## src/rtl/onehot_decoder_seq.sv

```systemverilog
// Registered one-hot decoder with an auto-scan (walking-one) sequencer, dwell timer and wrap pulse.
// Optional macro DEC_SCAN_BIDIR_EN adds a dir input for downward scanning.
//
// state  | meaning
// IDLE   | disabled: y=0, valid=0, idx holds its last value
// DECODE | y is the one-hot decode of a, registered
// SCAN   | walking one, each index held for dwell+1 cycles
module onehot_decoder_seq #(
  parameter int SEL_W   = 3,
  parameter int NUM_OUT = 8,
  parameter int DWELL_W = 8
) (
  input  logic               clk,
  input  logic               rst,
  input  logic               en,
  input  logic               mode,
`ifdef DEC_SCAN_BIDIR_EN
  input  logic               dir,
`endif
  input  logic [SEL_W-1:0]   a,
  input  logic               load,
  input  logic [DWELL_W-1:0] dwell,
  output logic [NUM_OUT-1:0] y,
  output logic [SEL_W-1:0]   idx,
  output logic               valid,
  output logic               wrap
);

  localparam logic [1:0] IDLE   = 2'd0;
  localparam logic [1:0] DECODE = 2'd1;
  localparam logic [1:0] SCAN   = 2'd2;

  localparam logic [SEL_W:0]   NUM_OUT_W = (SEL_W + 1)'(NUM_OUT);
  localparam logic [SEL_W-1:0] LAST_IDX  = SEL_W'(NUM_OUT - 1);

  logic [1:0]         state_q, state_d;
  logic [NUM_OUT-1:0] y_q, y_d;
  logic [SEL_W-1:0]   idx_q, idx_d;
  logic               valid_q, valid_d;
  logic               wrap_q, wrap_d;
  logic [DWELL_W-1:0] cnt_q, cnt_d;

  logic               a_ok;
  logic               scan_down;
  logic [SEL_W-1:0]   load_idx;
  logic [SEL_W-1:0]   next_idx;

  function automatic logic [NUM_OUT-1:0] onehot(input logic [SEL_W-1:0] i);
    onehot = NUM_OUT'(1) << i;
  endfunction

`ifdef DEC_SCAN_BIDIR_EN
  assign scan_down = dir;
`else
  assign scan_down = 1'b0;
`endif

  assign a_ok     = ({1'b0, a} < NUM_OUT_W);
  assign load_idx = a_ok ? a : '0;

  // Explicit wrap compares keep idx inside 0..NUM_OUT-1 for non-power-of-two NUM_OUT.
  always_comb begin
    next_idx = '0;
    if (scan_down) begin
      next_idx = (idx_q == '0) ? LAST_IDX : idx_q - SEL_W'(1);
    end else begin
      next_idx = (idx_q == LAST_IDX) ? '0 : idx_q + SEL_W'(1);
    end
  end

  always_comb begin
    state_d = state_q;
    y_d     = y_q;
    idx_d   = idx_q;
    valid_d = valid_q;
    wrap_d  = 1'b0;
    cnt_d   = cnt_q;

    if (!en) begin
      state_d = IDLE;
      y_d     = '0;
      valid_d = 1'b0;
      cnt_d   = '0;
    end else if (!mode) begin
      state_d = DECODE;
      cnt_d   = '0;
      if (a_ok) begin
        y_d     = onehot(a);
        idx_d   = a;
        valid_d = 1'b1;
      end else begin
        y_d     = '0;
        valid_d = 1'b0;
      end
    end else begin
      state_d = SCAN;
      if (state_q != SCAN || load) begin
        idx_d   = load_idx;
        y_d     = onehot(load_idx);
        valid_d = 1'b1;
        cnt_d   = '0;
      end else if (cnt_q >= dwell) begin
        // dwell is compared live so a lowered value takes effect immediately
        idx_d   = next_idx;
        y_d     = onehot(next_idx);
        valid_d = 1'b1;
        cnt_d   = '0;
        wrap_d  = scan_down ? (idx_q == '0) : (idx_q == LAST_IDX);
      end else begin
        cnt_d = cnt_q + DWELL_W'(1);
      end
    end
  end

  always_ff @(posedge clk) begin
    if (rst) begin
      state_q <= IDLE;
      y_q     <= '0;
      idx_q   <= '0;
      valid_q <= 1'b0;
      wrap_q  <= 1'b0;
      cnt_q   <= '0;
    end else begin
      state_q <= state_d;
      y_q     <= y_d;
      idx_q   <= idx_d;
      valid_q <= valid_d;
      wrap_q  <= wrap_d;
      cnt_q   <= cnt_d;
    end
  end

  assign y     = y_q;
  assign idx   = idx_q;
  assign valid = valid_q;
  assign wrap  = wrap_q;

endmodule
```

## config.mk

```make
export PLATFORM = asap7
export DESIGN_NAME = onehot_decoder_seq
export DESIGN_NICKNAME = d
export VERILOG_FILES = /design/src/rtl/onehot_decoder_seq.sv
export SDC_FILE = /design/constraint.sdc
export NUM_CORES = 1
export LEC_CHECK = 0
export BUFFER_PORTS_ARGS = -buffer_cell BUFx3_ASAP7_75t_R
export CAP_MARGIN = 20
export CORE_AREA = 2 2 7.9 8.1
export CORNER = TC
export DETAILED_ROUTE_END_ITERATION = 8
export DIE_AREA = 0 0 9.9 10.1
export HOLD_SLACK_MARGIN = 15.0
export PLACE_DENSITY_LB_ADDON = 0.2
export SLEW_MARGIN = 20
export SYNTH_ARGS = -nofsm -noshare
export SYNTH_HDL_FRONTEND = slang
export SYNTH_SLANG_ARGS = --single-unit
export TNS_END_PERCENT = 20
```

## constraint.sdc

```tcl
# times in ps, capacitances in fF
create_clock -name clk -period 580 [get_ports clk]
set_clock_uncertainty 15 [all_clocks]
set_input_delay 29 -clock clk [delete_from_list [all_inputs] [get_ports clk]]
set_output_delay 29 -clock clk [all_outputs]
set_load 3 [all_outputs]
```

==> load_flow_metrics.sql <==
INSERT INTO impl_metrics (metric_group, metric, value, unit) VALUES
('synth', 'synthDominantAreaCellType', 'DFFHQNx1_ASAP7_75t_R', ''),
('critical_path', 'critical_path_class', 'reg -> reg', ''),
('synth', 'synth_comb_area_leader', 'simple AND/OR/NAND/NOR gates', ''),
('placed_design', 'numPlacedInstances', '223', ''),
('finish', 'final_net_count', '213', ''),
('clock_network', 'max_root_sink_buffers', '2', ''),
('grt', 'grt_use_total', '0.0467', ''),
('synth', 'synth.ff_latch_count', '23', ''),
('synth', 'syn_area', '19.4', 'um^2'),
('synth', 'synth.distinct_cells', '29', ''),
('grt', 'grt_first_pass_wirelength', '630', 'um'),
('power_and_ir_drop', 'power_report.internal_total', '0.0000631', 'W'),
('power_and_ir_drop', 'vdd.ir_drop.worst', '0.00238', 'V'),
('placed_design', 'place.gp.congestion', '0.511', ''),
('timing', 'worst_slew_pin_slew', '68.5', 'ps'),
('synth', 'yosys-top-cells-count', 'DFFHQNx1_ASAP7_75t_R, INVx1_ASAP7_75t_R, AND3x1_ASAP7_75t_R', ''),
('synth', 'ys_seq_area_frac', '0.345', ''),
('drt', 'viasPerCell', '6.25', ''),
('clock_network', 'clock_tree.htree_level_count', '1', ''),
('power_and_ir_drop', 'sw_frac_of_total', '0.264', ''),
('drt', 'routed-via-count', '1499', ''),
('worst_hold_path', 'min_path_type', 'in -> reg', ''),
('floorplanning', 'coreArea', '34.6', 'um^2'),
('critical_path', 'worstPathArrival', '343', 'ps'),
('synth', 'syn_nets', '175', ''),
('power_and_ir_drop', 'power_density', '3630', 'mW/mm^2'),
('critical_path', 'timing.reg2reg.worst_path_depth', '6', ''),
('finish', 'layoutNonFillerInstCount', '240', ''),
('finish', 'area_growth', '21.5', '%'),
('synth', 'asyncSetResetFlopFracSynth', '0', ''),
('timing', 'finalHoldViolations', '0', ''),
('power_and_ir_drop', 'switchingPower', '0.0000226', 'W'),
('floorplanning', 'die-area', '100', 'um^2'),
('clock_network', 'worstSkewPairLatency', '49', 'ps'),
('synth', 'post_synth_xor_area_fraction', '0.0601', ''),
('timing', 'finalCriticalPeriod', '323', 'ps'),
('drt', 'postRouteWirelength', '381', 'um'),
('drt', 'avgRoutedWirePerCell', '1.59', 'um'),
('power_and_ir_drop', 'p_seq_frac', '0.571', ''),
('status', 'run_status', 'finished, final reports clean', ''),
('power_and_ir_drop', 'total_power', '0.0000857', 'W'),
('timing', 'totalNegativeSetupSlack', '0', 'ps'),
('finish', 'post-route-cell-area', '23.6', 'um^2'),
('synth', 'synth_compound_gate_area_share', '0.131', ''),
('grt', 'grt_start_max_net_pins', '29', ''),
('clock_network', 'tritoncts', 'done', ''),
('clock_network', 'cts_made_buffers', '3', ''),
('critical_path', 'end_kind', 'flip-flop', ''),
('clock_network', 'path_clk_slew', '37', 'ps'),
('floorplanning', 'io-pin-count', '29', ''),
('synth', 'ys.flop_type', 'DFFHQNx1_ASAP7_75t_R', ''),
('timing', 'max_freq', '3.10', 'GHz'),
('floorplanning', 'start_util', '0.561', ''),
('clock_network', 'cts.root.buffer_cell', 'BUFx2_ASAP7_75t_R', ''),
('timing', 'worst_slew_margin_rel', '0.786', ''),
('synth', 'synth_largest_type_area_fraction', '0.345', ''),
('placed_design', 'numPortBuffers', '28', ''),
('run', 'max-cap-violations', '0', ''),
('synth', 'syn-mean-instance-area', '0.122', 'um^2'),
('synth', 'synth_top_cells_by_area', 'DFFHQNx1_ASAP7_75t_R, AND3x1_ASAP7_75t_R, AND4x1_ASAP7_75t_R, INVx1_ASAP7_75t_R, NAND2x1_ASAP7_75t_R', ''),
('floorplanning', 'die_span_in_y', '10.1', 'um'),
('critical_path', 'crit_fanout', '28', ''),
('timing', 'grt_setup_unrepaired', 'no', ''),
('floorplanning', 'rows', '22', ''),
('placed_design', 'detailed_place.area', '22.4', 'um^2'),
('finish', 'num_antenna_cells', '0', ''),
('clock_network', 'total_clock_sinks', '23', ''),
('timing', 'setup_viol_count_final', '0', ''),
('grt', 'grt_pass1_vias', '1430', ''),
('drt', 'drc_errors', '0', ''),
('grt', 'gr-total-overflow', '0', '');
[critical path, cell delays in order, from the launching register on]
cell and delay, ps:
DFFHQNx1_ASAP7_75t_R 80, AND2x4_ASAP7_75t_R 33, OR5x1_ASAP7_75t_R 43, AO21x2_ASAP7_75t_R 30
AND2x4_ASAP7_75t_R 40, OR5x1_ASAP7_75t_R 56, OAI21x1_ASAP7_75t_R 11
[metal layers]
metal / vias to the layer above / GRT usage / wire (um)
M7: - / 0 / 0
M6: 0 / 0 / 0
M5: 0 / 0.0205 / 23
M4: 25 / 0.0153 / 30
M3: 88 / 0.0981 / 192
M2: 768 / 0.0928 / 135
M1: 618 / - / -
[what timing repair did]
action	CTS	global route
hold buffers	13	0
setup buffers	0	0
hold endpoints to repair	10	0
gates resized for setup	0	0
[logic make-up (layout without fill, tap and decap cells)]
kind of cell / Yosys count / in the layout
buffers and inverters: 31 / 68
DFF: 23 / 23
adders and majority gates: 1 / 1
xor gates and xnor gates: 7 / 7
AOI/OAI and AO/OA: 22 / 22
and+or+nand+nor: 75 / 75
[cells in the final DEF, fill, tap and decap left out]
| cell type | count |
|---|---|
| AND3x1_ASAP7_75t_R | 18 |
| AO22x1_ASAP7_75t_R | 1 |
| AND2x2_ASAP7_75t_R | 3 |
| OR3x1_ASAP7_75t_R | 10 |
| AO32x1_ASAP7_75t_R | 1 |
| AND2x4_ASAP7_75t_R | 2 |
| DFFHQNx1_ASAP7_75t_R | 23 |
| XOR2x2_ASAP7_75t_R | 3 |
| MAJx2_ASAP7_75t_R | 1 |
| AND4x1_ASAP7_75t_R | 12 |
| OR4x1_ASAP7_75t_R | 7 |
| AOI21x1_ASAP7_75t_R | 4 |
| NAND2x1_ASAP7_75t_R | 11 |
| OAI21x1_ASAP7_75t_R | 4 |
| OR2x2_ASAP7_75t_R | 7 |
| XNOR2x1_ASAP7_75t_R | 3 |
| AO21x2_ASAP7_75t_R | 1 |
| INVx1_ASAP7_75t_R | 23 |
| OA211x2_ASAP7_75t_R | 3 |
| OA22x2_ASAP7_75t_R | 1 |
| AO21x1_ASAP7_75t_R | 6 |
| XNOR2x2_ASAP7_75t_R | 1 |
| NOR2x1_ASAP7_75t_R | 2 |
| OR5x1_ASAP7_75t_R | 2 |
| NOR3x1_ASAP7_75t_R | 1 |
| BUFx2_ASAP7_75t_R | 17 |
| AO211x2_ASAP7_75t_R | 1 |
| BUFx3_ASAP7_75t_R | 28 |
[area by class of cell]
cell class | instances | area (um^2)
Clock buffer | 4 | 0.292
Sequential cell | 23 | 6.71
Fill cell | 208 | 11.0
Timing Repair Buffer | 41 | 3.40
Tap cell | 44 | 1.28
Inverter | 23 | 1.01
Multi-Input combinational cell | 105 | 10.9
[stage by stage]
step | hold WS, ps | utilization | setup slack, ps
after global routing | 19.5 | 0.681 | 251
after global placement | 33.9 | 0.646 | 265
final | 19.9 | 0.681 | 257
after CTS | 18.1 | 0.681 | 257
after detailed placement | 35.1 | 0.646 | 261
after floorplan | 15.9 | - | 274
[power by group through the flow]
stage | sequential [W] | clock (W) | combinational [W]
global placement | 0.0000511 | 0 | 0.0000143
finish | 0.0000490 | 0.0000208 | 0.0000160
detailed placement | 0.0000511 | 0 | 0.0000145
CTS | 0.0000490 | 0.0000215 | 0.0000159
floorplan | 0.0000504 | 0 | 0.0000104
global route | 0.0000491 | 0.0000227 | 0.0000167
[flip-flops by register name (all words and copies together) (netlist names)]
register and flops:
state_q 2, idx 3, y 8, wrap 1, valid 1, cnt_q 8
[worst paths after layout]
kind	startpoint	endpoint	slack, ps
max	cnt_q[5]	idx[2]	257
min	a[2]	y[4]	20
max reg2reg	cnt_q[5]	idx[2]	257
min reg2reg	valid	valid	40
Power figures use the tool's default switching activity.
